<file path="config.mk">
export PLATFORM = ihp-sg13g2
export DESIGN_NAME = fetch_sequencer
export DESIGN_NICKNAME = d
export VERILOG_FILES = /design/src/rtl/fetch_sequencer.sv
export SDC_FILE = /design/constraint.sdc
export NUM_CORES = 1
export LEC_CHECK = 0
export ABC_AREA = 1
export BUFFER_PORTS_ARGS = -buffer_cell sg13g2_buf_2
export CORE_ASPECT_RATIO = 0.6
export CORE_MARGIN = 20
export CORE_UTILIZATION = 55
export CTS_CLUSTER_DIAMETER = 40
export DETAILED_ROUTE_END_ITERATION = 10
export PLACE_DENSITY_LB_ADDON = 0.12
export SLEW_MARGIN = 15
export SYNTH_ARGS = -nofsm -noshare
export SYNTH_HDL_FRONTEND = slang
export SYNTH_SLANG_ARGS = --single-unit
export TNS_END_PERCENT = 5
</file>
<file path="constraint.sdc">
create_clock -name clk -period 2.8 [get_ports clk]
set_clock_uncertainty 0.15 [all_clocks]
set_input_delay 0.7 -clock clk [delete_from_list [all_inputs] [get_ports clk]]
set_output_delay 0.7 -clock clk [all_outputs]
set_load 0.01 [all_outputs]
</file>
<file path="src/rtl/fetch_sequencer.sv">
`default_nettype none
// ============================================================================
// fetch_sequencer : IF stage -- PC sequencing, imem handshake, 1-entry skid
// Revision: 1.0
// ============================================================================
module fetch_sequencer #(
  parameter logic [31:0] PC_START = 32'h0000_3000
) (
  input  logic        clk,
  input  logic        reset,
  input  logic        stall,
  input  logic        redirect_valid,
  input  logic [31:0] redirect_pc,
  output logic        imem_req,
  output logic [31:0] imem_addr,
  input  logic        imem_ack,
  input  logic [31:0] imem_rdata,
  output logic        if_valid,
  output logic [31:0] if_pc,
  output logic [31:0] if_instr
);

  localparam logic [1:0] c_idle  = 2'd0;
  localparam logic [1:0] c_fetch = 2'd1;
  localparam logic [1:0] c_hold  = 2'd2;
  localparam logic [1:0] c_drop  = 2'd3;

  logic [1:0]  r_state;
  logic [1:0]  w_next_state;
  logic [31:0] r_pc;
  logic [31:0] r_req_addr;
  logic        r_skid_valid;
  logic [31:0] r_skid_pc;
  logic [31:0] r_skid_instr;
  logic        r_if_valid;
  logic [31:0] r_if_pc;
  logic [31:0] r_if_instr;
  logic        w_advance;
  logic        w_redirect;
  logic [31:0] w_redirect_pc;
  logic [31:0] w_pc_inc;

  assign w_advance     = !r_if_valid || !stall;
  assign w_redirect    = redirect_valid && (r_state != c_idle);
  assign w_redirect_pc = redirect_pc & ~32'd3;
  assign w_pc_inc      = r_pc + 32'd4;

  assign if_valid = r_if_valid;
  assign if_pc    = r_if_pc;
  assign if_instr = r_if_instr;

  always_ff @(posedge clk or negedge reset) begin
    if (!reset) r_state <= c_idle;
    else        r_state <= w_next_state;
  end

  always_comb begin
    w_next_state = r_state;
    case (r_state)
      c_idle:  w_next_state = c_fetch;
      c_fetch: begin
        if (w_redirect)                  w_next_state = imem_ack ? c_fetch : c_drop;
        else if (imem_ack && !w_advance) w_next_state = c_hold;
      end
      c_hold:  if (w_redirect || !stall) w_next_state = c_fetch;
      c_drop:  if (!w_redirect && imem_ack) w_next_state = c_fetch;
      default: w_next_state = c_idle;
    endcase
  end

  always_comb begin
    imem_req  = 1'b0;
    imem_addr = r_pc;
    case (r_state)
      c_fetch: imem_req = 1'b1;
      c_drop: begin
        imem_req  = 1'b1;
        imem_addr = r_req_addr;
      end
      default: imem_req = 1'b0;
    endcase
  end

  always_ff @(posedge clk or negedge reset) begin
    if (!reset) begin
      r_pc         <= PC_START;
      r_req_addr   <= PC_START;
      r_skid_valid <= 1'b0;
      r_skid_pc    <= 32'd0;
      r_skid_instr <= 32'd0;
      r_if_valid   <= 1'b0;
      r_if_pc      <= 32'd0;
      r_if_instr   <= 32'd0;
    end else begin
      // Snapshot of the address on the bus, kept for the DROP drain.
      if (r_state == c_fetch) r_req_addr <= r_pc;
      if (w_redirect) begin
        r_if_valid   <= 1'b0;
        r_skid_valid <= 1'b0;
        r_pc         <= w_redirect_pc;
      end else begin
        case (r_state)
          c_fetch: begin
            if (imem_ack) begin
              r_pc <= w_pc_inc;
              if (w_advance) begin
                r_if_valid <= 1'b1;
                r_if_pc    <= r_pc;
                r_if_instr <= imem_rdata;
              end else begin
                r_skid_valid <= 1'b1;
                r_skid_pc    <= r_pc;
                r_skid_instr <= imem_rdata;
              end
            end else if (w_advance) begin
              // Decode consumed the word and nothing replaces it yet.
              r_if_valid <= 1'b0;
            end
          end
          c_hold: begin
            if (!stall) begin
              r_if_valid   <= r_skid_valid;
              r_if_pc      <= r_skid_pc;
              r_if_instr   <= r_skid_instr;
              r_skid_valid <= 1'b0;
            end
          end
          default: if (w_advance) r_if_valid <= 1'b0;
        endcase
      end
    end
  end

endmodule
`default_nettype wire

</file>
Word-level counts from Yosys, hierarchy flattened
Cells that the tools add are included.
Storage, ports and cells
  bits of input ports: 69
  logic and storage cells: 77
  output and inout port bits: 98
  flip-flop bits (word level): 196
Cells by class
  $add $sub $neg: 1
  bitwise operators: 2
  mux-type cells: 30
  eq/ne operators: 13
  reductions and logical operators: 22
Operators with widths (number)
  $mux W32: 10
  $pmux W32 S2: 2
  $add A32 B3 Y32 const B: 1
  $ne A3 B3 Y1 const B: 4
  $mux W1: 10
  $mux W2: 5
  $ne A2 B2 Y1 const B: 5
  $pmux W2 S4: 1
  $reduce_and A4 Y1: 2
  $reduce_bool A2 Y1: 4
  $reduce_and A5 Y1: 1
  $eq A2 B2 Y1 const B: 2
  $logic_not A1 Y1: 4
  $ne A4 B4 Y1 const B: 1
  $pmux W1 S2: 2
  $reduce_and A2 Y1: 2
  $logic_and A1 B1 Y1: 3
  $reduce_and A3 Y1: 1
  $reduce_bool A3 Y1: 1
  $eq A2 B1 Y1 const B: 1
  $logic_not A2 Y1: 1
  $logic_or A1 B1 Y1: 2
  $not A1 Y1: 2
  $reduce_or A2 Y1: 1

Depth between registers and ports, before layout
Gate-level depths: netlist of run 1.
  depth after elaboration: 7
  mapped depth: 14
  mapped depth without buffers: 14

Worst setup path before layout of run 1
No wires, ideal clock.
  path type: input -> register
  from: in imem_ack
  to: reg r_skid_instr[0]
  required time: 2.526 ns
  library setup time: 0.124 ns
  path slack: 0.765 ns
  buffers on the path: 3
  cell stages on the path: 10
  arrival time: 1.761 ns
  cells stage by stage: inv_1 nor2_1 inv_1 nor2_1 inv_1 nor2_1 buf_1 buf_1 buf_1 o21ai_1
On the way
  word-level cells in the longest chain between the ends: 1
RTL lines
  start: declaration: RTL line 16  | input logic imem_ack,
  $reduce_and A4 Y1 (no line)
  end signal: assignment: RTL line 113  | r_skid_instr <= imem_rdata;
  end: declaration: RTL line 34  | logic [31:0] r_skid_instr;
No other way between the ends.
A chain may end at the register's enable or synchronous reset.

Worst setup path in the final report of run 1
  from: reg r_state[0]
  to: out imem_addr[28]
On the way
  word-level cells in the longest chain between the ends: 2
RTL lines
  start: declaration: RTL line 28  | logic [1:0] r_state;
  start signal: assignment: RTL line 53  | if (!reset) r_state <= c_idle;
  start signal: assignment: RTL line 54  | else r_state <= w_next_state;
  $eq A2 B2 Y1: RTL line 74  | case (r_state)
  $mux W32: RTL line 74
  end: declaration: RTL line 15  | output logic [31:0] imem_addr,
No other way between the ends.

==> results of run 1 <==
==> cells in the final DEF (no fill, tap or decap), types with 2 or more instances in the layout <==
cell      count
buf_1       116
buf_2       169
o21ai_1     203
dfrbpq_1    188
nand2_2       2
nor3_2        4
nand2_1     255
tielo         4
a21oi_1      69
nor2_1       76
inv_2         4
nor3_1        3
nand4_1       3
buf_4         2
nor2_2        2
a22oi_1      18
buf_16       16
nand3_1      40
inv_1       116
buf_8        37
xnor2_1       2
==> registers in the layout, summed over array words and instances (netlist names) <==
register,count
if_instr,32
r_skid_instr,32
if_pc,30
r_pc,30
r_req_addr,30
r_skid_pc,30
r_state,2
if_valid,1
r_skid_valid,1
==> report_power, final <==
part | switching (W) | internal (W)
Sequential | 0.000333 | 0.00497
Clock | 0.000834 | 0.00170
Combinational | 0.00119 | 0.000880
Total | 0.00236 | 0.00754
==> cells by family after synthesis <==
| family | after synthesis |
|---|---|
| other | 1 |
| xor gates and xnor gates | 2 |
| DFF | 188 |
| and+or+nand+nor | 387 |
| AOI/OAI and AO/OA | 292 |
| buffers and inverters | 191 |
==> final timing paths <==
path,startpoint,endpoint,depth (start not counted)
worst max-delay path,r_state[0],imem_addr[28],7
worst min-delay path,if_pc[6],if_pc[6],2
worst max register to register,r_pc[2],r_pc[29],12
worst min register to register,if_pc[6],if_pc[6],2
max in group asynchronous,reset,r_pc[21],4
min in group asynchronous,reset,if_instr[4],1
==> layout make-up <==
cell class / count / area, sq um
Sequential cell: 188 / 9210
Fill cell: 1377 / 8789
Multi-Input combinational cell: 681 / 5675
Timing Repair Buffer: 291 / 2498
Clock buffer: 49 / 1504
Inverter: 117 / 649.6
Tie cell: 4 / 29.03
Clock inverter: 4 / 21.77
==> worst reg2reg max path, stage by stage (launching register included) <==
cell	delay (ps)
dfrbpq_1	240
nand2_2	110
nor3_2	160
nand4_1	180
nor3_2	140
nand4_1	240
nor3_2	230
nand4_1	360
nor2_2	150
nand3_1	120
nand2_1	60
nand3_1	70
nand2_1	40
==> per-stage QoR <==
| step | instances | power (W) |
|---|---|---|
| global route | 1334 | 0.01040 |
| floorplan | 1064 | 0.006421 |
| detailed placement | 1281 | 0.007426 |
| finish | 1334 | 0.009901 |
| CTS | 1334 | 0.009974 |
| global placement | 1281 | 0.007352 |
==> per-layer routing <==
layer | vias up | global-route usage, %
Metal3 | 79 | 14.91
Metal4 | 0 | 0
Metal5 | - | 0
Metal2 | 3420 | 24.36
Metal1 | 4122 | -
==> results.txt, run 1 <==
----------------------------------------------------
[Pwr]
  Leakage power ... 677.2 nW
  Max IR drop VDD ... 29.27 mV
  Pwr Density ... 505.5 mW/mm^2

[Worst setup path]
  Ordered cell list for the critical path ... nand2_1 > buf_1 > buf_1 > buf_1 > nor2_1 > a21oi_1 > buf_2
  Combined buffer and inverter count along the critical path ... 4
  Startpoint class of the critical path ... flip-flop
  Family with the most delay on the worst path ... buffers and inverters
  Standard cell with the maximum stage delay on the critical path ... dfrbpq_1
  Critical path data required time ... 1950 ps
  Max FO, Critical Path ... 8
  Nature of the critical path endpoint ... output port
  Max incr delay on CP ... 220 ps
  Crit Path Class ... flip-flop to output port
  Critical path data arrival time ... 1550 ps
  Flop2flop setup slack ... 430 ps
  Dominant cell type by count on the critical path ... buf_1

[GRT]
  GRT Total Usage ... 9.511%
  Number of global-route vias before repair ... 7864
  Wire length of the first global-routing pass ... 50950 microns
  Pin count of the biggest net entering global routing ... 17
  Antenna violations before repair ... 0
  Aggregate global routing overflow ... 0

[Route]
  Top routing layer in use ... Metal4
  Routed wire length on Metal3 ... 13840 microns
  Wire length on Metal2 ... 18030 microns
  Total Routed Length ... 32230 microns
  Routed len/inst ... 24.16 microns
  1st-iter DRT viols ... 254
  Routed wl Metal4 ... 353 microns
  Via Count ... 7621
  Drt first pass iters ... 4
  Residual DRC ... 0
  Via density per instance ... 5.713
  Number of routed nets with antenna violations ... 0

[Finish]
  Net count, final ... 1401
  Ant diodes ... 0
  Final design utilization ... 69.03%
  Fraction of final layout cells sized beyond drive strength 1 ... 17.77%
  Design area ... 0.01959 sq mm
  Area delta synth->final ... 21.33%

[Yosys]
  Flip-flop and latch count after synthesis ... 188
  Portion of synthesized cell area occupied by the leading cell type ... 57.05%
  Most instantiated cells after synthesis ... 255 x nand2_1, 203 x o21ai_1, 188 x dfrbpq_1
  Most common flop cell mapped by yosys ... dfrbpq_1
  Xor/xnor cell area share of the yosys netlist ... 0.1798%
  Synthesized cell area ... 0.01614 sq mm
  Cell accounting for the most synthesized area ... dfrbpq_1
  Synthesized instance count ... 1061
  Cell types with the largest area share after synthesis ... dfrbpq_1 57%, nand2_1 11%, o21ai_1 11%
  Count of yosys warnings during synthesis ... 1
  Portion of the post-synthesis area used by sequential elements ... 57.05%
  Dominant combinational cell family by area after synthesis ... simple AND/OR/NAND/NOR gates
  Most frequent cell after synthesis ... nand2_1
  Avg Cell Area, Syn ... 15.22 sq um
  Multiplexer share of the synthesized area ... 0%
  Share of synthesized cell area in and, or, nand and nor gates ... 18.31%
  Compound-gate portion of the synthesized area ... 16.66%
  Number of unique standard cell types used by synthesis ... 23

[Min path]
  Hold Crit Class ... flip-flop to flip-flop

[Placement]
  DP HPWL ... 24900 microns
  Setup WS pre-CTS ... 425.5 ps
  Count of buffers from port buffering ... 160
  Cell Area, Placed ... 0.01806 sq mm
  Final estimated routing congestion in global placement ... 0.5104

[Timing]
  Worst Hold Margin ... 136.5 ps
  Slew HR ... 80.31%
  Slew at the pin with the worst max-slew slack ... 493.7 ps
  Number of failing hold endpoints at the final stage ... 0
  Upper clock frequency limit ... 416.2 MHz
  Total Neg Setup Slack ... 0 ps
  RSZ-0062 raised after global routing ... no
  Fin crit share ... 85.81%
  Tmin final ... 2403 ps
  Number of slew-limit violations in the final report ... 0
  Final setup violation count ... 0
  Post-layout worst setup margin ... 397.4 ps
  Max-fanout violation count ... 1

[Clock tree]
  Number of buffers added for setup after CTS ... 0
  Clock Root Buffer ... buf_8
  Number of hold buffers added after cts ... 0
  CTS tree ... built
  Gates resized, CTS repair ... 0
  Buffers from clock root to sink, at most ... 3
  Number of CTS-inserted buffers ... 49
  Total number of H-tree levels ... 5
  CTS Sinks ... 188
  Clock-pin slew of the registers on the worst-case setup and hold paths ... 30 ps
  Clock latency on the worst-skew pair ... 370 ps

[Floorplan]
  Well-Tap Cells ... 0
  Die Area ... 0.04511 sq mm
  Die W ... 261.2 microns
  Number of standard-cell rows in the floorplan ... 34
  Total core area ... 0.02838 sq mm
  Starting utilization of the core area ... 56.89%
  I/O pins ... 167
  Die outline height ... 172.7 microns

[Status]
  Result of the run ... finished, violations left
  Violations in the final reports ... max-fanout violations

[Run]
  Max Cap Viol ... 0

----------------------------------------------------
Note: power is estimated with default switching activity, not from simulation.
==> inputs of run 2 (changes only) <==
Settings changed: HOLD_SLACK_MARGIN set to 0.15.
==> results.txt, run 2 (synthesis gave the netlist of run 1 again) <==
----------------------------------------------------
[Timing]
  Slew at the pin with the worst max-slew slack ... 491.1 ps
  Slew HR ... 80.41%
  Final setup violation count ... 0
  Number of slew-limit violations in the final report ... 0
  Total Neg Setup Slack ... 0 ps
  Max-fanout violation count ... 1
  Number of failing hold endpoints at the final stage ... 0
  Tmin final ... 2395 ps
  Worst Hold Margin ... 147.6 ps
  RSZ-0062 raised after global routing ... no
  Fin crit share ... 85.54%
  Upper clock frequency limit ... 417.5 MHz

[Clock tree]
  Clock latency on the worst-skew pair ... 370 ps
  Number of CTS-inserted buffers ... 49
  CTS Sinks ... 188
  Buffers from clock root to sink, at most ... 3
  Total number of H-tree levels ... 5
  Number of buffers added for setup after CTS ... 0
  Clock Root Buffer ... buf_8
  Clock-pin slew of the registers on the worst-case setup and hold paths ... 30 ps
  CTS tree ... built

[Route]
  Residual DRC ... 0
  1st-iter DRT viols ... 263
  Routed len/inst ... 23.95 microns
  Drt first pass iters ... 4
  Total Routed Length ... 32740 microns
  Via Count ... 7774
  Number of routed nets with antenna violations ... 0
  Via density per instance ... 5.687

[Worst setup path]
  Critical path data arrival time ... 1550 ps
  Dominant cell type by count on the critical path ... buf_1
  Max incr delay on CP ... 220 ps
  Depth of the most critical reg-to-reg path ... 12
  Nature of the critical path endpoint ... output port
  Ordered cell list for the critical path ... nand2_1 > buf_1 > buf_1 > buf_1 > nor2_1 > a21oi_1 > buf_2
  Family with the most delay on the worst path ... buffers and inverters
  Standard cell with the maximum stage delay on the critical path ... dfrbpq_1
  Flop2flop setup slack ... 440 ps
  Crit Path Class ... flip-flop to output port
  Reg-to-reg endpoint ... r_pc[30]
  Reg2reg start ... r_pc[2]
  Startpoint class of the critical path ... flip-flop
  Critical path data required time ... 1950 ps
  Max FO, Critical Path ... 8
  Combined buffer and inverter count along the critical path ... 4

[Finish]
  Footprint of the multi-input gates ... 0.005675 sq mm
  Area delta synth->final ... 24.67%
  Area used by sequential logic in the layout ... 0.009210 sq mm
  Fillers ... 1338
  Fraction of final layout cells sized beyond drive strength 1 ... 17.34%
  Most common library cell in the layout ignoring fill and taps ... nand2_1
  Ant diodes ... 0
  Leading cell types in the layout, fill and taps excluded ... 255 x nand2_1, 203 x o21ai_1, 188 x dfrbpq_1
  Net count, final ... 1434

[Pwr]
  Max IR drop VDD ... 29.28 mV
  Leakage power ... 656.9 nW
  Pwr Density ... 504.1 mW/mm^2

[Floorplan]
  Starting utilization of the core area ... 56.89%
  Die W ... 261.2 microns
  Number of standard-cell rows in the floorplan ... 34
  Die outline height ... 172.7 microns
  Well-Tap Cells ... 0
  Die Area ... 0.04511 sq mm
  Total core area ... 0.02838 sq mm
  I/O pins ... 167

[GRT]
  GRT Total Usage ... 9.670%
  Pin count of the biggest net entering global routing ... 17
  Number of global-route vias before repair ... 8023
  Aggregate global routing overflow ... 0
  Wire length of the first global-routing pass ... 51860 microns
  Antenna violations before repair ... 0

[Min path]
  Endpoint with the worst hold slack ... if_instr[4]
  Hold Crit Class ... flip-flop to flip-flop
  Hold Path Depth ... 2
  HP Start ... if_instr[4]

[Placement]
  DP HPWL ... 24900 microns
  Final estimated routing congestion in global placement ... 0.5104
  Count of buffers from port buffering ... 160

[Status]
  Violations in the final reports ... max-fanout violations
  Result of the run ... finished, violations left

[Run]
  Max Cap Viol ... 0

----------------------------------------------------
==> run 2: cell types whose count changed in the layout (fill, tap and decap cells not counted) <==
cell	change
dlygate4sd3_1	+33
==> run 2: what timing repair did <==
| action | in CTS | in global routing |
|---|---|---|
| gates resized for setup | 0 | 0 |
| hold buffers | 33 | 0 |
| endpoints found under the hold margin | 33 | 0 |
==> run 2: report_power, final <==
| group | internal, W | switching [W] | total (W) |
|---|---|---|---|
| clock network | 0.00170 | 0.000836 | 0.00254 |
| logic | 0.00109 | 0.00123 | 0.00232 |
| registers | 0.00496 | 0.000322 | 0.00529 |
==> run 2: worst max path at each step <==
stage	start	end	slack, ps	cells past startpoint
global placement	imem_ack	r_skid_instr[26]	450	12
finish	r_state[0]	imem_addr[28]	400	7
floorplan	imem_ack	r_skid_instr[0]	770	10
CTS	r_state[0]	imem_addr[30]	360	7
detailed placement	imem_ack	r_skid_instr[28]	430	12
global route	r_state[0]	imem_addr[27]	210	7
==> run 2: worst min-delay path: cells and delay by family (launching register included) <==
kind,cells,cell delay [ps]
DFF,1,170
and+or+nand+nor,1,40
AOI/OAI and AO/OA,1,40
==> run 2: through the flow <==
| step | area (sq um) | utilization, % | setup slack [ps] | power [W] | std cells |
|---|---|---|---|---|---|
| 4_1_cts | 20130 | 70.93 | 356.2 | 0.01021 | 1367 |
| 3_3_place_gp | 18060 | 63.65 | 453.0 | 0.007352 | 1281 |
| 6_report | 20130 | 70.93 | 404.8 | 0.01015 | 1367 |
| 2_1_floorplan | 16170 | - | 765.5 | 0.006421 | 1064 |
| 3_5_place_dp | 18060 | 63.65 | 425.5 | 0.007426 | 1281 |
| 5_1_grt | 20130 | 70.93 | 211.6 | 0.01065 | 1367 |
==> run 2: cell type report <==
class	instances	share of cell area, %
sequential	188	45.76
multi-input combinational	681	28.20
timing repair buffer	324	15.09
clock buffer	49	7.473
inverter	117	3.227
tie	4	0.1442
clock inverter	4	0.1082
==> run 2: layer usage <==
metal	GRT usage (%)	wire, microns	vias to the layer above	share of wire, %
Metal1	-	-	4190	-
Metal2	24.87	18320	3492	56
Metal3	15.08	14010	92	43
Metal4	0	412	0	1.3
Metal5	0	0	-	0
==> inputs of run 3 (changes only) <==
Settings changed: CORE_ASPECT_RATIO 0.6 to unset, GPL_TIMING_DRIVEN set to 0.
==> results.txt, run 3 (synthesis gave the netlist of run 1 again) <==
----------------------------------------------------
[Status]
  Result of the run ... finished, violations left
  Violations in the final reports ... max-fanout violations

[Timing]
  RSZ-0062 raised after global routing ... no
  Upper clock frequency limit ... 377.8 MHz
  Total Neg Setup Slack ... 0 ps
  Slew HR ... 87.01%
  Fin crit share ... 94.53%
  Max-fanout violation count ... 1
  Final setup violation count ... 0
  Tmin final ... 2647 ps
  Number of failing hold endpoints at the final stage ... 0
  Number of slew-limit violations in the final report ... 0
  Slew at the pin with the worst max-slew slack ... 325.6 ps

[Finish]
  Net count, final ... 1489
  Leading cell types in the layout, fill and taps excluded ... 255 x nand2_1, 203 x o21ai_1, 188 x dfrbpq_1
  Most common library cell in the layout ignoring fill and taps ... nand2_1
  Ant diodes ... 0
  Fraction of final layout cells sized beyond drive strength 1 ... 16.10%
  Area delta synth->final ... 28.01%
  Final design utilization ... 72.71%

[Clock tree]
  Number of CTS-inserted buffers ... 49
  CTS Sinks ... 188
  Buffers from clock root to sink, at most ... 3
  CTS tree ... built
  Clock Root Buffer ... buf_8
  Clock-pin slew of the registers on the worst-case setup and hold paths ... 30 ps
  Clock latency on the worst-skew pair ... 370 ps
  Total number of H-tree levels ... 5
  Number of buffers added for setup after CTS ... 0

[Route]
  Routed len/inst ... 27.13 microns
  Via density per instance ... 5.952
  Total Routed Length ... 38580 microns
  Number of routed nets with antenna violations ... 0
  1st-iter DRT viols ... 488
  Drt first pass iters ... 4
  Via Count ... 8464
  Residual DRC ... 0

[Pwr]
  Max IR drop VDD ... 13.06 mV
  Leakage power ... 636.9 nW
  Pwr Density ... 504.2 mW/mm^2

[Min path]
  Hold Crit Class ... flip-flop to flip-flop

[Worst setup path]
  Startpoint class of the critical path ... flip-flop
  Max FO, Critical Path ... 8
  Max incr delay on CP ... 220 ps
  Dominant cell type by count on the critical path ... buf_1
  Critical path data required time ... 2890 ps
  Ordered cell list for the critical path ... inv_1 > nor2_1 > buf_1 > inv_1 > nor2_2 > inv_1 > nor2_1 > inv_1 > nor2_1 > buf_1 > buf_2 > buf_1 > buf_2 > buf_1 > buf_1 > o21ai_1
  Nature of the critical path endpoint ... flip-flop
  Standard cell with the maximum stage delay on the critical path ... dfrbpq_1
  Crit Path Class ... flip-flop to flip-flop
  Critical path data arrival time ... 2730 ps

[Floorplan]
  Die Area ... 0.04466 sq mm
  Well-Tap Cells ... 0
  Number of standard-cell rows in the floorplan ... 44
  Die outline height ... 211.3 microns
  Starting utilization of the core area ... 56.81%
  Die W ... 211.3 microns
  Total core area ... 0.02842 sq mm
  I/O pins ... 167

[Placement]
  Count of buffers from port buffering ... 160
  Final estimated routing congestion in global placement ... 0.5422
  DP HPWL ... 29380 microns

[GRT]
  GRT Total Usage ... 11.38%
  Antenna violations before repair ... 0
  Pin count of the biggest net entering global routing ... 17
  Number of global-route vias before repair ... 8448
  Aggregate global routing overflow ... 0
  Wire length of the first global-routing pass ... 58070 microns

[Run]
  Max Cap Viol ... 0

----------------------------------------------------
## run 3: cell types whose count changed in the layout (fill, tap and decap cells not counted)
cell	previous run	this run
buf_1	116	162
dlygate4sd3_1	33	51
buf_2	169	162
buf_4	2	0
nor2_1	76	75
nor2_2	2	3
## run 3: per-layer routing
metal	vias up	track usage (%)	wire [microns]
Metal1	4309	-	-
Metal2	3903	27.57	18730
Metal3	250	18.53	17860
Metal4	2	0.4255	1978
Metal5	-	0	11
## run 3: layout make-up
class	instances	area [sq um]
multi-input combinational	681	5679
fill	1300	7755
sequential	188	9210
timing repair buffer	305	2970
buffer	74	602.4
clock inverter	4	21.77
tie	4	29.03
clock buffer	49	1504
inverter	117	649.6
## run 3: what timing repair did
item,4_1_cts,5_1_grt
hold buffers,51,0
resized for setup,1,2
endpoints found under the hold margin,51,0
endpoints found under the setup margin,15,40
## run 3: stage by stage
step	instance area (sq um)	cells	setup slack (ps)	hold slack, ps	total power (W)
after global routing	20670	1422	3.638	159.2	0.01089
after floorplan	16170	1064	765.5	129.8	0.006421
after detailed placement	18290	1317	-194.8	129.9	0.007525
final	20670	1422	153.1	144.3	0.01042
after global placement	17620	1224	-573.5	126.7	0.007373
after CTS	20650	1421	52.30	150.6	0.01042
## run 3: path summary, 6_finish.rpt
path                       depth (start not counted)       start  slack, ps               to
max reg2reg                                       16  r_state[0]        150    r_skid_pc[20]
min in group asynchronous                          3       reset        710  r_skid_instr[2]
min reg2reg                                        2   if_pc[13]        140        if_pc[13]
min                                                2   if_pc[13]        140        if_pc[13]
max in group asynchronous                          4       reset       1340    r_req_addr[5]
max                                               16  r_state[0]        150    r_skid_pc[20]
## run 3: power by group
| group | internal (W) | switching [W] |
|---|---|---|
| clock | 0.00170 | 0.000833 |
| combinational | 0.00123 | 0.00141 |
| sequential | 0.00496 | 0.000288 |
## run 3: critical path: cells and delay by family, from the launching register on
family / cells / cell delay (ps)
AOI/OAI and AO/OA: 1 / 120
buffers and inverters: 11 / 1580
DFF: 1 / 220
and+or+nand+nor: 4 / 430
